### src/rtl/instr_fetch_ctrl_if.sv
// Fetch-side bus bundle: instruction-memory read port plus the valid/ready
// handshake toward decode. The fetch controller is the master.
interface instr_fetch_ctrl_if #(
  parameter int ADDR_WIDTH = 32,
  parameter int WORD_WIDTH = 32
);
  logic                  mem_en_o;
  logic [ADDR_WIDTH-1:0] mem_addr_o;
  logic [WORD_WIDTH-1:0] mem_rdata_i;
  logic                  instr_valid_o;
  logic                  instr_ready_i;
  logic [WORD_WIDTH-1:0] instr_o;
  logic [ADDR_WIDTH-1:0] instr_pc_o;

  modport master (
    output mem_en_o,
    output mem_addr_o,
    input  mem_rdata_i,
    output instr_valid_o,
    input  instr_ready_i,
    output instr_o,
    output instr_pc_o
  );

  modport slave (
    input  mem_en_o,
    input  mem_addr_o,
    output mem_rdata_i,
    input  instr_valid_o,
    output instr_ready_i,
    input  instr_o,
    input  instr_pc_o
  );
endinterface

### src/rtl/instr_fetch_ctrl.sv
// Instruction fetch controller: drives a combinational-read instruction memory,
// buffers {word, pc} in a small prefetch FIFO, handles branch flush and halt drain.
module instr_fetch_ctrl #(
  parameter int ADDR_WIDTH = 32,
  parameter int WORD_WIDTH = 32,
  parameter int DEPTH      = 2
) (
  input  logic                  clk_i,
  input  logic                  rst_i,
  input  logic [ADDR_WIDTH-1:0] boot_addr_i,
  input  logic                  branch_i,
  input  logic [ADDR_WIDTH-1:0] branch_target_i,
  input  logic                  halt_i,
  output logic                  misaligned_o,
  output logic                  halted_o,
  instr_fetch_ctrl_if.master    bus
);

  localparam int PTR_W = $clog2(DEPTH);
  localparam int CNT_W = $clog2(DEPTH) + 1;

  localparam logic [0:0] RUN  = 1'b0;
  localparam logic [0:0] HALT = 1'b1;

  localparam logic [ADDR_WIDTH-1:0] ALIGN_MASK = {{(ADDR_WIDTH-2){1'b1}}, 2'b00};
  localparam logic [ADDR_WIDTH-1:0] PC_STEP    = ADDR_WIDTH'(3'd4);
  localparam logic [CNT_W-1:0]      CNT_FULL   = CNT_W'(DEPTH);
  localparam logic [CNT_W-1:0]      CNT_ZERO   = {CNT_W{1'b0}};
  localparam logic [CNT_W-1:0]      CNT_ONE    = CNT_W'(1'b1);
  localparam logic [PTR_W-1:0]      PTR_ZERO   = {PTR_W{1'b0}};
  localparam logic [PTR_W-1:0]      PTR_ONE    = PTR_W'(1'b1);

  logic [0:0]            state_r;
  logic [ADDR_WIDTH-1:0] fetch_pc_r;
  logic [CNT_W-1:0]      count_r;
  logic [PTR_W-1:0]      wr_ptr_r;
  logic [PTR_W-1:0]      rd_ptr_r;
  logic                  misaligned_r;
  logic [WORD_WIDTH-1:0] data_mem_r [DEPTH];
  logic [ADDR_WIDTH-1:0] pc_mem_r   [DEPTH];

  logic                  valid_s;
  logic                  pop_s;
  logic                  push_s;
  logic [CNT_W-1:0]      count_nxt_s;

  assign valid_s = (count_r != CNT_ZERO);
  assign pop_s   = valid_s & bus.instr_ready_i;

  // Fetch issue: a pop frees a slot in the same cycle, so a full FIFO still streams.
  always_comb begin
    push_s = 1'b0;
    if (rst_i) begin
      push_s = 1'b0;
    end else if ((state_r == RUN) && !halt_i && !branch_i &&
                 ((count_r < CNT_FULL) || pop_s)) begin
      push_s = 1'b1;
    end else begin
      push_s = 1'b0;
    end
  end

  // Occupancy update for the non-branch case.
  always_comb begin
    count_nxt_s = count_r;
    case ({push_s, pop_s})
      2'b10:   count_nxt_s = count_r + CNT_ONE;
      2'b01:   count_nxt_s = count_r - CNT_ONE;
      default: count_nxt_s = count_r;
    endcase
  end

  // Control state: run/halt FSM, fetch PC, FIFO pointers and occupancy.
  always_ff @(posedge clk_i) begin
    if (rst_i) begin
      state_r      <= RUN;
      fetch_pc_r   <= boot_addr_i & ALIGN_MASK;
      count_r      <= CNT_ZERO;
      wr_ptr_r     <= PTR_ZERO;
      rd_ptr_r     <= PTR_ZERO;
      misaligned_r <= 1'b0;
    end else begin
      case (state_r)
        RUN:     state_r <= halt_i ? HALT : RUN;
        HALT:    state_r <= halt_i ? HALT : RUN;
        default: state_r <= RUN;
      endcase
      misaligned_r <= branch_i & (branch_target_i[1:0] != 2'b00);
      // A branch flushes everything buffered; any pop this cycle already completed.
      if (branch_i) begin
        count_r    <= CNT_ZERO;
        wr_ptr_r   <= PTR_ZERO;
        rd_ptr_r   <= PTR_ZERO;
        fetch_pc_r <= branch_target_i & ALIGN_MASK;
      end else begin
        count_r <= count_nxt_s;
        if (push_s) begin
          wr_ptr_r   <= wr_ptr_r + PTR_ONE;
          fetch_pc_r <= fetch_pc_r + PC_STEP;
        end
        if (pop_s) begin
          rd_ptr_r <= rd_ptr_r + PTR_ONE;
        end
      end
    end
  end

  // FIFO storage; cleared on reset so the head outputs never expose pre-reset data.
  always_ff @(posedge clk_i) begin
    if (rst_i) begin
      for (int i = 0; i < DEPTH; i++) begin
        data_mem_r[i] <= {WORD_WIDTH{1'b0}};
        pc_mem_r[i]   <= {ADDR_WIDTH{1'b0}};
      end
    end else if (push_s) begin
      data_mem_r[wr_ptr_r] <= bus.mem_rdata_i;
      pc_mem_r[wr_ptr_r]   <= fetch_pc_r;
    end
  end

  assign bus.mem_en_o      = push_s;
  assign bus.mem_addr_o    = fetch_pc_r;
  assign bus.instr_valid_o = valid_s;
  assign bus.instr_o       = data_mem_r[rd_ptr_r];
  assign bus.instr_pc_o    = pc_mem_r[rd_ptr_r];
  assign misaligned_o      = misaligned_r;
  assign halted_o          = (state_r == HALT) && (count_r == CNT_ZERO);

endmodule

### src/flat_wrapper.sv
// flat-port wrapper written by rule: the top's interface ports become plain ports
module instr_fetch_ctrl_flat 
#(
  parameter int ADDR_WIDTH = 32,
  parameter int WORD_WIDTH = 32,
  parameter int DEPTH      = 2
)
  (clk_i, rst_i, boot_addr_i, branch_i, branch_target_i, halt_i, misaligned_o, halted_o, bus_mem_en_o, bus_mem_addr_o, bus_mem_rdata_i, bus_instr_valid_o, bus_instr_ready_i, bus_instr_o, bus_instr_pc_o);
  instr_fetch_ctrl_if #(.ADDR_WIDTH(ADDR_WIDTH), .WORD_WIDTH(WORD_WIDTH)) bus_i ();
  input  logic clk_i;
  input  logic rst_i;
  input  logic [ADDR_WIDTH-1:0] boot_addr_i;
  input  logic branch_i;
  input  logic [ADDR_WIDTH-1:0] branch_target_i;
  input  logic halt_i;
  output logic misaligned_o;
  output logic halted_o;
  output wire logic [$bits(bus_i.mem_en_o)-1:0] bus_mem_en_o;
  output wire logic [$bits(bus_i.mem_addr_o)-1:0] bus_mem_addr_o;
  input wire logic [$bits(bus_i.mem_rdata_i)-1:0] bus_mem_rdata_i;
  output wire logic [$bits(bus_i.instr_valid_o)-1:0] bus_instr_valid_o;
  input wire logic [$bits(bus_i.instr_ready_i)-1:0] bus_instr_ready_i;
  output wire logic [$bits(bus_i.instr_o)-1:0] bus_instr_o;
  output wire logic [$bits(bus_i.instr_pc_o)-1:0] bus_instr_pc_o;
  assign bus_mem_en_o = bus_i.mem_en_o;
  assign bus_mem_addr_o = bus_i.mem_addr_o;
  assign bus_i.mem_rdata_i = bus_mem_rdata_i;
  assign bus_instr_valid_o = bus_i.instr_valid_o;
  assign bus_i.instr_ready_i = bus_instr_ready_i;
  assign bus_instr_o = bus_i.instr_o;
  assign bus_instr_pc_o = bus_i.instr_pc_o;
  instr_fetch_ctrl #(.ADDR_WIDTH(ADDR_WIDTH), .WORD_WIDTH(WORD_WIDTH), .DEPTH(DEPTH)) u_core (.clk_i(clk_i), .rst_i(rst_i), .boot_addr_i(boot_addr_i), .branch_i(branch_i), .branch_target_i(branch_target_i), .halt_i(halt_i), .misaligned_o(misaligned_o), .halted_o(halted_o), .bus(bus_i));
endmodule
### config.mk
export PLATFORM = ihp-sg13g2
export DESIGN_NAME = instr_fetch_ctrl_flat
export DESIGN_NICKNAME = d
export VERILOG_FILES = /design/src/rtl/instr_fetch_ctrl_if.sv /design/src/rtl/instr_fetch_ctrl.sv /design/src/flat_wrapper.sv
export SDC_FILE = /design/constraint.sdc
export NUM_CORES = 1
export LEC_CHECK = 0
export ABC_AREA = 1
export BUFFER_PORTS_ARGS = -buffer_cell sg13g2_buf_4
export CORE_UTILIZATION = 50
export DETAILED_ROUTE_END_ITERATION = 8
export PLACE_DENSITY = 0.84
export SKIP_CTS_REPAIR_TIMING = 1
export SLEW_MARGIN = 10
export SYNTH_ARGS = -nofsm -noshare
export SYNTH_HDL_FRONTEND = slang
export SYNTH_SLANG_ARGS = --single-unit
### constraint.sdc
create_clock -name clk_i -period 4.9 [get_ports clk_i]
set_clock_uncertainty 0.05 [all_clocks]
set_input_delay 0.735 -clock clk_i [delete_from_list [all_inputs] [get_ports clk_i]]
set_output_delay 0.735 -clock clk_i [all_outputs]
set_load 0.005 [all_outputs]
# [Yosys cells after proc, flatten, opt, wreduce, memory -nomap -nowiden]
# Memories as Yosys holds them, arrays and structs flattened. A register that Yosys moved wholly into a read port is not among the register bits.
# Cells that the tools add are included.
[word_totals] reg_bits=38 ramBits=128 out_inout_bits=100 wordCells=57 mem_count=2
[classes] add_sub_neg=5 n_lt_le_gt_ge=1 n_eq_ne=2 muxes=22 bitwise_logic=3 reduce_logical=15
[memory_table] memory="u_core.data_mem_r" words=2 word_bits=32 rd=1 rd_clocked_by_memory_dff=1 wr=2 line_no="instr_fetch_ctrl.sv:39" source="logic [WORD_WIDTH-1:0] data_mem_r [DEPTH];"
[memory_table] memory="u_core.pc_mem_r" words=2 word_bits=32 rd=1 rd_clocked_by_memory_dff=1 wr=2 line_no="instr_fetch_ctrl.sv:40" source="logic [ADDR_WIDTH-1:0] pc_mem_r [DEPTH];"
[op_table] operator="$mux W32" count=5
[op_table] operator="$reduce_or A32 Y1" count=2
[op_table] operator="$add A32 B3 Y32 const B" count=1
[op_table] operator="$mux W1" count=16
[op_table] operator="$reduce_bool A2 Y1" count=3
[op_table] operator="$logic_and A1 B1 Y1" count=4
[op_table] operator="$pmux W2 S2" count=1
[op_table] operator="$reduce_bool A3 Y1" count=1
[op_table] operator="$add A1 B1 Y1 const B" count=2
[op_table] operator="$add A2 B1 Y2 const B" count=1
[op_table] operator="$and A1 B1 Y1" count=2
[op_table] operator="$eq A2 B1 Y1 const B" count=1
[op_table] operator="$eq A2 B2 Y1 const B" count=1
[op_table] operator="$logic_not A1 Y1" count=2
[op_table] operator="$logic_not A2 Y1" count=1
[op_table] operator="$lt A2 B2 Y1 const B" count=1
[op_table] operator="$reduce_or A2 Y1" count=1
[op_table] operator="$sub A2 B1 Y2 const B" count=1
[op_table] operator="$logic_or A1 B1 Y1" count=1
[op_table] operator="$not A1 Y1" count=1

# [Depth between registers and ports, before layout]
# Gate-level depths: netlist (run 1).
[logic_depth] depth_word=11 mapped_depth=15 ltp_nobuf=14

# [Worst setup path before layout (run 1)]
# OpenSTA, ideal clock, no wires.
[synth_path] path_kind="register to register" startpoint="reg u_core.fetch_pc_r[3] (netlist: u_core.bus.mem_addr_o[3])" endpoint="reg u_core.fetch_pc_r[30] (netlist: u_core.bus.mem_addr_o[30])" setup_ns=0.122 arrival_ns=2.180 slack_ns=2.548 stages_incl_launch_ff=16 synth_period_minus_slack_ns=2.352 path_cell_list="dfrbpq_1 -> nand3_1 -> buf_4 -> nor3_2 -> nand4_1 -> nor3_2 -> nand4_1 -> nor3_2 -> nand4_1 -> nor3_2 -> nand4_1 -> nor3_2 -> nand3_1 -> nand2_1 -> nand3_1 -> a21oi_2"
[synth_via] elab_chain_cells=4
[synth_rtl] element="start: declaration" line_no="instr_fetch_ctrl.sv:34" source="logic [ADDR_WIDTH-1:0] fetch_pc_r;"
[synth_rtl] element="start signal: assignment" line_no="instr_fetch_ctrl.sv:77" source="fetch_pc_r <= boot_addr_i & ALIGN_MASK;"
[synth_rtl] element="start signal: assignment" line_no="instr_fetch_ctrl.sv:94" source="fetch_pc_r <= branch_target_i & ALIGN_MASK;"
[synth_rtl] element="start signal: assignment" line_no="instr_fetch_ctrl.sv:99" source="fetch_pc_r <= fetch_pc_r + PC_STEP;"
[synth_rtl] element="$add A32 B3 Y32" line_no="instr_fetch_ctrl.sv:99"
[synth_rtl] element="$mux W32" line_no="instr_fetch_ctrl.sv:97" source="if (push_s) begin"
[synth_rtl] element="$mux W32" line_no="instr_fetch_ctrl.sv:90" source="if (branch_i) begin"
[synth_rtl] element="$mux W32" line_no="instr_fetch_ctrl.sv:75" source="if (rst_i) begin"
# Every way passes these cells. The select of a mux whose other input is x is not followed.
# A chain may end at the register's enable or synchronous reset.

# [Worst setup path after layout (run 1)]
[layout_path] startpoint="reg u_core.fetch_pc_r[3] (netlist: u_core.bus.mem_addr_o[3])" endpoint="reg u_core.fetch_pc_r[31] (netlist: u_core.bus.mem_addr_o[31])"
# The elaborated chain is that of the path after synthesis.

==> impl_metrics.toml, run 1 <==
[global_route]
grt_first_pass_wirelength_microns = 47400
grt.total_usage_pct = 10.2
use_metal2_pct = 25.2
antenna_found_initial = 0
grtUsagemetal3_pct = 16.5
grt_pass1_vias = 7141
overflow = 0
grt_max_degree = 17
top_usage_layer = "Metal2"
grt_use_metal4_pct = 0.0221

[timing]
rsz0062_at_grt = "no"
slew-limit-headroom_pct = 83.5
setup-violations-final = 0
final-hold-violation-count = 0
finalMaxSlewViolations = 0
max_freq_ghz = 0.322
max_slew.worst_pin.slew_ns = 0.414
setup_tns_ns = 0
holdWs_ns = 0.233
post-route-min-period_ns = 3.11
fanout_violations = 1
finalCritPeriodShare_pct = 63.4

[pwr]
p_clk_share_pct = 39.5
leakage_nw = 626
p_sw_share_pct = 16.7
p_int_mw = 2.95
ir_drop_v = 0.00326
p_sw_uw = 592
finalPower_mw = 3.54
comb_power_share_pct = 7.6
p_per_area_nw_per_um2 = 184
pwr-share-seq_pct = 52.9

[setup_path]
r2r-start = "u_core.bus.mem_addr_o[3]$_DFFE_PP_"
cp-start-kind = "register"
reg2reg_slack_ns = 1.79
crit_end = "u_core.bus.mem_addr_o[31]$_DFFE_PP_"
cp-end-kind = "register"
cp-startpoint = "u_core.bus.mem_addr_o[3]$_DFFE_PP_"
r2r_end = "u_core.bus.mem_addr_o[31]$_DFFE_PP_"
cp.arrival_ns = 3.30
crit_type = "reg -> reg"
crit_required_ns = 5.09
ff2ff_path_depth = 14
crit_fanout = 6

[cts]
clk_pin_slew_ns = 0.02
clock_path_buffers = 3
cts_tree = "built"
clkSinkCount = 161
cts_root_buffer = "buf_8"
cts_made_buffers = 49
cts_htree_levels = 5
clock_latency_ns = 0.37

[final_layout]
diodes = 0
syn_to_final_growth_pct = 40.5
final_layout_size_suffix_gt1_share_pct = 20.8
fin_util_pct = 71.9
num-fill-cells = 1167
final_cells = 1210
final_nets = 1312

[die]
core_sq_um = 26800
well_tap_count = 0
die_h_microns = 201
die-width_microns = 201
initial_core_util_pct = 51.2
num_rows = 43
ios = 201
die_area_sq_um = 40300

[synthesis]
ys_warn_count = 1
synthDistinctLibCells = 23
syn-instance-count = 793
avgSynthCellArea_sq_um = 17.3
ys_ff_latch = 161
syn_area_sq_um = 13700
seq_area_frac_synth_pct = 57.4

[routing]
drt_iter0_drc = 352
vias_per_cell = 5.44
drt_pass1_iterations = 4
wire_per_inst_microns = 25.1
routed_wl_microns = 30400
drtAntennaViolNets = 0
via_count = 6588
drcViolationCount = 0

[flow_run]
maxCapViolations = 0

[placed_design]
portBuffers = 194
post-place-cells = 1160
place.gp.congestion = 0.578
post-dp-hpwl_microns = 23700

[worst_hold_path]
holdCritPathClass = "reg -> reg"

[run_status]
violations = "fanout limit"
status = "finished, violations left"
## cell usage in the layout (no fill, tap or decap)
cell      instances
buf_4           194
nand2_1         164
dfrbpq_1        161
tiehi           161
o21ai_1         132
inv_1            82
buf_1            66
mux2_1           62
a22oi_1          33
buf_8            33
nand3_1          30
a221oi_1         25
buf_16           16
nor2_1           13
a21oi_1           9
nor3_2            5
nand4_1           5
nor3_1            4
nor2b_1           4
tielo             4
inv_2             2
a21oi_2           2
nand3b_1          1
xnor2_1           1
and2_1            1
## critical path: stages (launching register included)
cell	delay, ns
dfrbpq_1	0.21
nand3_1	0.23
nor3_2	0.18
nand4_1	0.27
nor3_2	0.18
nand4_1	0.26
nor3_2	0.19
nand4_1	0.31
nor3_2	0.20
nand4_1	0.27
nor3_2	0.24
nand3_1	0.15
nand2_1	0.06
nand3_1	0.10
a21oi_2	0.07
## cell type report
cell class                 count  area, sq um  area share (%)
sequential                   161         7890            40.9
multi-input combinational    491         4960            25.7
timing repair buffer         260         3290            17.1
clock buffer                  49         1500            7.79
tie                          165         1200            6.20
inverter                      83          455            2.36
clock inverter                 1         5.44          0.0282
## layer usage
| metal | vias up | routed length, microns |
|---|---|---|
| Metal1 | 3488 | - |
| Metal2 | 2979 | 16100 |
| Metal3 | 121 | 13700 |
| Metal4 | 0 | 643 |
| Metal5 | - | 0 |
## worst min-delay path by stage
stage / start / end / depth (start not counted)
2_1_floorplan: u_core.rd_ptr_r$_SDFFE_PP0P_ / register / 1
3_5_place_dp: u_core.rd_ptr_r$_SDFFE_PP0P_ / register / 1
6_report: u_core.rd_ptr_r$_SDFFE_PP0P_ / register / 1
4_1_cts: u_core.rd_ptr_r$_SDFFE_PP0P_ / register / 1
5_1_grt: u_core.rd_ptr_r$_SDFFE_PP0P_ / register / 1
3_3_place_gp: u_core.rd_ptr_r$_SDFFE_PP0P_ / register / 1
## logic make-up (layout without fill, tap and decap cells)
family	after synthesis	count (layout)	synth area share, %
AOI/OAI and AO/OA	201	201	14.8
and+or+nand+nor	227	227	13.0
DFF	161	161	57.4
other	2	165	0.106
muxes	62	62	8.19
xor gates and xnor gates	1	1	0.106
buffers and inverters	139	393	6.43
## flip-flops by register name, summed over array words and instances, names as in the netlist, named ones only
register,flops
u_core.pc_mem_r,60
u_core.count_r,2
u_core.bus.mem_addr_o,30
u_core.data_mem_r,64
u_core.rd_ptr_r,1
u_core.misaligned_o,1
u_core.state_r,1
u_core.wr_ptr_r,1
## Yosys cell counts
library cell  count  area (sq um)
buf_1            53           385
o21ai_1         132          1200
dfrbpq_1        161          7890
a21oi_1           9          81.6
nand3_1          30           272
nand4_1           5          54.4
xnor2_1           1          14.5
a21oi_2           2          29.0
and2_1            1          9.07
nand2_1         164          1190
a221oi_1         25           363
nor2_1           13          94.3
tiehi             1          7.26
nand3b_1          1          12.7
nor2b_1           4          36.3
nor3_1            4          36.3
mux2_1           62          1120
inv_2             2          14.5
tielo             1          7.26
nor3_2            5          81.6
a22oi_1          33           358
buf_4             3          43.5
inv_1            81           441
## power by group through the flow
stage               Combinational [mW]  Sequential, mW  Clock (mW)
floorplan                        0.118            1.88           0
global placement                 0.265            1.89           0
detailed placement               0.269            1.89           0
CTS                              0.271            1.87        1.41
global route                     0.300            1.88        1.47
finish                           0.270            1.87        1.40
## through the flow
step	area [sq um]	setup slack, ns
finish	19300	1.79
detailed placement	17800	1.64
floorplan	14900	2.55
CTS	19300	1.83
global route	19300	1.37
global placement	17800	1.77
(Power assumes the default switching activity.)
==> run 2: changes to the inputs <==
==> constraint.sdc (replaced) <==
create_clock -name clk_i -period 3.1 [get_ports clk_i]
set_clock_uncertainty 0.05 [all_clocks]
set_input_delay 0.465 -clock clk_i [delete_from_list [all_inputs] [get_ports clk_i]]
set_output_delay 0.465 -clock clk_i [all_outputs]
set_load 0.005 [all_outputs]
==> run 2 against run 1 <==
The run still ends with fanout limit unresolved. Sequential power rose by 58%. Worst hold slack got worse by 0.023 ns. Non-clock buffer count rose by 11. First-iteration DRC count fell by 14%. Final cell count rose by 0.91%. Global-route usage fell by 0.051 points. Largest power group unchanged. Total power rose by 58%. Clock power rose by 59%.
==> impl_metrics.toml, run 2 (synthesized netlist as in run 1, its figures left out) <==
[timing]
slew-limit-headroom_pct = 88.0
max_freq_ghz = 0.350
holdWs_ns = 0.211
setup_tns_ns = 0
final-hold-violation-count = 0
max_slew.worst_pin.slew_ns = 0.300
finalMaxSlewViolations = 0
finalCritPeriodShare_pct = 92.1
post-route-min-period_ns = 2.86
setup-violations-final = 0
setup_slack_ns = 0.244
fanout_violations = 1

[cts]
clk_pin_slew_ns = 0.03
cts_htree_levels = 5
cts_made_buffers = 49
cts_tree = "built"
cts_root_buffer = "buf_8"
clock_path_buffers = 3
clock_latency_ns = 0.37
clkSinkCount = 161

[final_layout]
multiInputGateArea_sq_um = 4960
final_area_sq_um = 19400
largest_reg_flops = 64
register_area_sq_um = 7890
max_flop_register = "u_core.data_mem_r"
mostFrequentLayoutCells = "buf_4 (194), nand2_1 (164), dfrbpq_1 (161), tiehi (161), o21ai_1 (132)"
final_layout_size_suffix_gt1_share_pct = 20.9
layout_commonest_cell = "buf_4"
diodes = 0
final_nets = 1323
num-fill-cells = 1207
syn_to_final_growth_pct = 41.1

[global_route]
grt_pass1_vias = 7102
grt.total_usage_pct = 10.2
grt_max_degree = 17
antenna_found_initial = 0
overflow = 0
grt_first_pass_wirelength_microns = 47000

[run_status]
status = "finished, violations left"
violations = "fanout limit"

[routing]
routed_wl_microns = 30800
drtAntennaViolNets = 0
drcViolationCount = 0
vias_per_cell = 5.44
drt_iter0_drc = 304
drt_pass1_iterations = 4
via_count = 6644
wire_per_inst_microns = 25.2

[die]
well_tap_count = 0
die_h_microns = 201
die_area_sq_um = 40300
die-width_microns = 201
initial_core_util_pct = 51.2
num_rows = 43
ios = 201
core_sq_um = 26800

[placed_design]
place_area_sq_um = 17800
post-place-ws_ns = 0.137
place.gp.congestion = 0.574
post-dp-hpwl_microns = 24100
portBuffers = 194

[setup_path]
cpMaxStageDelayCell = "nand4_1"
crit_chain = "nand3_1 -> nor3_2 -> nand4_1 -> buf_2 -> nor3_2 -> nand4_1 -> nor3_2 -> nand4_1 -> buf_2 -> nor3_2 -> nand4_1 -> buf_2 -> nor3_2 -> nand3_1 -> nand2_1 -> nand3_1 -> a21oi_2"
r2r_end = "u_core.bus.mem_addr_o[30]$_DFFE_PP_"
reg2reg_slack_ns = 0.24
crit_fanout = 6
crit_top_cell = "nor3_2"
crit_type = "reg -> reg"
cpLargestDelayFamily = "simple AND/OR/NAND/NOR gates"
r2r-start = "u_core.bus.mem_addr_o[3]$_DFFE_PP_"
cp-end-kind = "register"
ff2ff_path_depth = 17
critPathBufInv = 3
cp.arrival_ns = 3.05
crit_path_max_incr_delay_ns = 0.27
crit_required_ns = 3.30
cp-start-kind = "register"

[pwr]
leakage_nw = 614
ir_drop_v = 0.00385
finalPower_mw = 5.62
p_per_area_nw_per_um2 = 290

[worst_hold_path]
hold_path_depth = 2
holdCritPathClass = "in -> reg"
hp-start = "halt_i"
hold_end = "u_core.state_r$_SDFF_PP0_"

[flow_run]
maxCapViolations = 0
[run 2: power by group]
group | switching [mW] | internal [mW]
registers | 0.0407 | 2.92
logic | 0.216 | 0.214
clock network | 0.693 | 1.53
total | 0.951 | 4.67
[run 2: final cells by class]
type / count / area share [%]
clock inverters: 1 / 0.0281
tie cells: 165 / 6.18
repair buffers: 271 / 17.4
clock buffers: 49 / 7.76
inverters: 83 / 2.35
multi-input cells: 491 / 25.6
flip-flops and latches: 161 / 40.7
[run 2: stage by stage]
| stage | cells | utilization [%] |
|---|---|---|
| after global routing | 1221 | 72.2 |
| after detailed placement | 1165 | 66.4 |
| after CTS | 1215 | 72.1 |
| final | 1221 | 72.2 |
| after global placement | 1165 | 66.4 |
| after floorplan | 956 | - |
[run 2: how the worst max path moves through the flow]
stage	startpoint	to	slack, ns	cells after the start
floorplan	u_core.bus.mem_addr_o[3]$_DFFE_PP_	u_core.bus.mem_addr_o[30]$_DFFE_PP_	0.75	15
global placement	u_core.bus.mem_addr_o[3]$_DFFE_PP_	u_core.bus.mem_addr_o[30]$_DFFE_PP_	0.27	14
detailed placement	u_core.bus.mem_addr_o[3]$_DFFE_PP_	u_core.bus.mem_addr_o[30]$_DFFE_PP_	0.14	14
CTS	u_core.bus.mem_addr_o[3]$_DFFE_PP_	u_core.bus.mem_addr_o[30]$_DFFE_PP_	0.1	14
global route	u_core.bus.mem_addr_o[3]$_DFFE_PP_	u_core.bus.mem_addr_o[30]$_DFFE_PP_	-0.04	17
finish	u_core.bus.mem_addr_o[3]$_DFFE_PP_	u_core.bus.mem_addr_o[30]$_DFFE_PP_	0.24	17
[run 2: routing by layer]
| layer | wire [microns] | GRT usage (%) | vias up |
|---|---|---|---|
| Metal3 | 13800 | 16.5 | 105 |
| Metal5 | 8 | 0 | - |
| Metal2 | 16500 | 24.9 | 3017 |
| Metal4 | 538 | 0.0885 | 3 |
| Metal1 | - | - | 3519 |
==> run 3: changes to the inputs <==
--- a/config.mk
+++ b/config.mk
@@ -6,10 +6,10 @@
 export NUM_CORES = 1
 export LEC_CHECK = 0
 export ABC_AREA = 1
-export BUFFER_PORTS_ARGS = -buffer_cell sg13g2_buf_4
 export CORE_UTILIZATION = 50
 export DETAILED_ROUTE_END_ITERATION = 8
-export PLACE_DENSITY = 0.84
+export DONT_BUFFER_PORTS = 1
+export PLACE_DENSITY = 0.75
 export SKIP_CTS_REPAIR_TIMING = 1
 export SLEW_MARGIN = 10
 export SYNTH_ARGS = -nofsm -noshare
==> run 3 against run 2 <==
The run still ends with fanout limit unresolved. Die area unchanged. Combinational power is 42% lower. Design area down 15%. Fmax increased by 2.5%. Via count shrank 13%. Final cell count shrank 16%. First-iteration DRC count grew 0.99%. Worst hold slack lost 0.11 ns. Wire length shrank 6.7%. Critical path type unchanged.
==> impl_metrics.toml, run 3 (synthesized netlist as in run 1, its figures left out) <==
[worst_hold_path]
hold_path_depth = 1
holdCritPathClass = "in -> reg"
hp-start = "rst_i"
hold_end = "u_core.state_r$_SDFF_PP0_"

[placed_design]
post-dp-hpwl_microns = 22500
post-place-ws_ns = 0.259
place.gp.congestion = 0.576
portBuffers = 0

[cts]
clk_pin_slew_ns = 0.03
cts_root_buffer = "buf_8"
clock_path_buffers = 3
cts_made_buffers = 49
cts_tree = "built"
clock_latency_ns = 0.37
clkSinkCount = 161
cts_htree_levels = 5

[routing]
drt_pass1_iterations = 4
metal3_length_microns = 13000
wl_metal2_microns = 15300
wire_per_inst_microns = 28.1
drtAntennaViolNets = 0
routed_wl_microns = 28700
via_count = 5805
wl_metal4_microns = 502
drt_iter0_drc = 307
vias_per_cell = 5.68
drcViolationCount = 0

[timing]
max_freq_ghz = 0.359
final-hold-violation-count = 0
finalMaxSlewViolations = 0
setup_slack_ns = 0.313
post-route-min-period_ns = 2.79
slew-limit-headroom_pct = 81.5
setup-violations-final = 0
setup_tns_ns = 0
rsz0062_at_grt = "no"
fanout_violations = 1
finalCritPeriodShare_pct = 89.9
max_slew.worst_pin.slew_ns = 0.464

[final_layout]
diodes = 0
max_flop_register = "u_core.data_mem_r"
syn_to_final_growth_pct = 20.4
layout_commonest_cell = "nand2_1"
mostFrequentLayoutCells = "nand2_1 (164), dfrbpq_1 (161), tiehi (161)"
num-fill-cells = 1344
final_nets = 1124
fin_util_pct = 61.7
final_layout_size_suffix_gt1_share_pct = 6.07
largest_reg_flops = 64

[global_route]
overflow = 0
grt_first_pass_wirelength_microns = 43900
grt_pass1_vias = 6302
grt_max_degree = 36
grt.total_usage_pct = 9.61
antenna_found_initial = 0

[die]
die-width_microns = 201
die_h_microns = 201
core_sq_um = 26800
initial_core_util_pct = 51.2
ios = 201
well_tap_count = 0
die_area_sq_um = 40300
num_rows = 43

[flow_run]
maxCapViolations = 0

[setup_path]
cp-startpoint = "u_core.bus.mem_addr_o[3]$_DFFE_PP_"
r2r-start = "u_core.bus.mem_addr_o[3]$_DFFE_PP_"
reg2reg_slack_ns = 0.31
cp.arrival_ns = 2.98
cp-start-kind = "register"
r2r_end = "u_core.bus.mem_addr_o[30]$_DFFE_PP_"
crit_type = "reg -> reg"
crit_required_ns = 3.29
ff2ff_path_depth = 16
crit_fanout = 6
cp-end-kind = "register"

[run_status]
status = "finished, violations left"
violations = "fanout limit"

[pwr]
leakage_nw = 739
ir_drop_v = 0.00314
p_per_area_nw_per_um2 = 328
-- run 3: layout make-up --
type | instances | area [sq um] | area share, %
Inverter | 83 | 455 | 2.75
Clock inverter | 1 | 5.44 | 0.0329
Timing Repair Buffer | 72 | 541 | 3.27
Tie cell | 165 | 1200 | 7.24
Sequential cell | 161 | 7890 | 47.7
Clock buffer | 49 | 1500 | 9.09
Multi-Input combinational cell | 491 | 4960 | 30.0
-- run 3: layer usage --
metal | track usage [%] | share of wire (%)
Metal2 | 23.5 | 53
Metal3 | 15.6 | 45
Metal4 | 0.133 | 1.7
Metal5 | 0 | 0
-- run 3: worst max-delay path by stage --
| stage | endpoint | slack (ns) |
|---|---|---|
| after floorplan | u_core.bus.mem_addr_o[30]$_DFFE_PP_ | 0.75 |
| after global placement | u_core.bus.mem_addr_o[30]$_DFFE_PP_ | 0.35 |
| after detailed placement | u_core.bus.mem_addr_o[30]$_DFFE_PP_ | 0.26 |
| after CTS | u_core.bus.mem_addr_o[30]$_DFFE_PP_ | 0.21 |
| after global routing | u_core.bus.mem_addr_o[30]$_DFFE_PP_ | 0.02 |
| final | u_core.bus.mem_addr_o[30]$_DFFE_PP_ | 0.31 |
-- run 3: per-stage QoR --
| stage | area (sq um) | std cells | hold WS, ns | power, mW |
|---|---|---|---|---|
| detailed placement | 15000 | 970 | 0.229 | 3.24 |
| global route | 16500 | 1022 | 0.0861 | 5.60 |
| global placement | 15000 | 970 | 0.223 | 3.23 |
| floorplan | 14900 | 956 | 0.213 | 3.16 |
| finish | 16500 | 1022 | 0.104 | 5.43 |
| CTS | 16500 | 1020 | 0.0972 | 5.46 |
-- run 3: critical path, cell delays in order, from the launching register on --
cell and delay, ns:
dfrbpq_1 0.22, nand3_1 0.16, nor3_2 0.16, nand4_1 0.15, buf_4 0.11, nor3_2 0.13
nand4_1 0.20, nor3_2 0.16, nand4_1 0.19, buf_4 0.13, nor3_2 0.13, nand4_1 0.25
nor3_2 0.24, nand3_1 0.16, nand2_1 0.06, nand3_1 0.09, a21oi_2 0.07
-- run 3: power breakdown --
part	internal [mW]	total (mW)	switching (mW)
clock	1.53	2.21	0.680
combinational	0.0759	0.249	0.173
sequential	2.92	2.97	0.0500
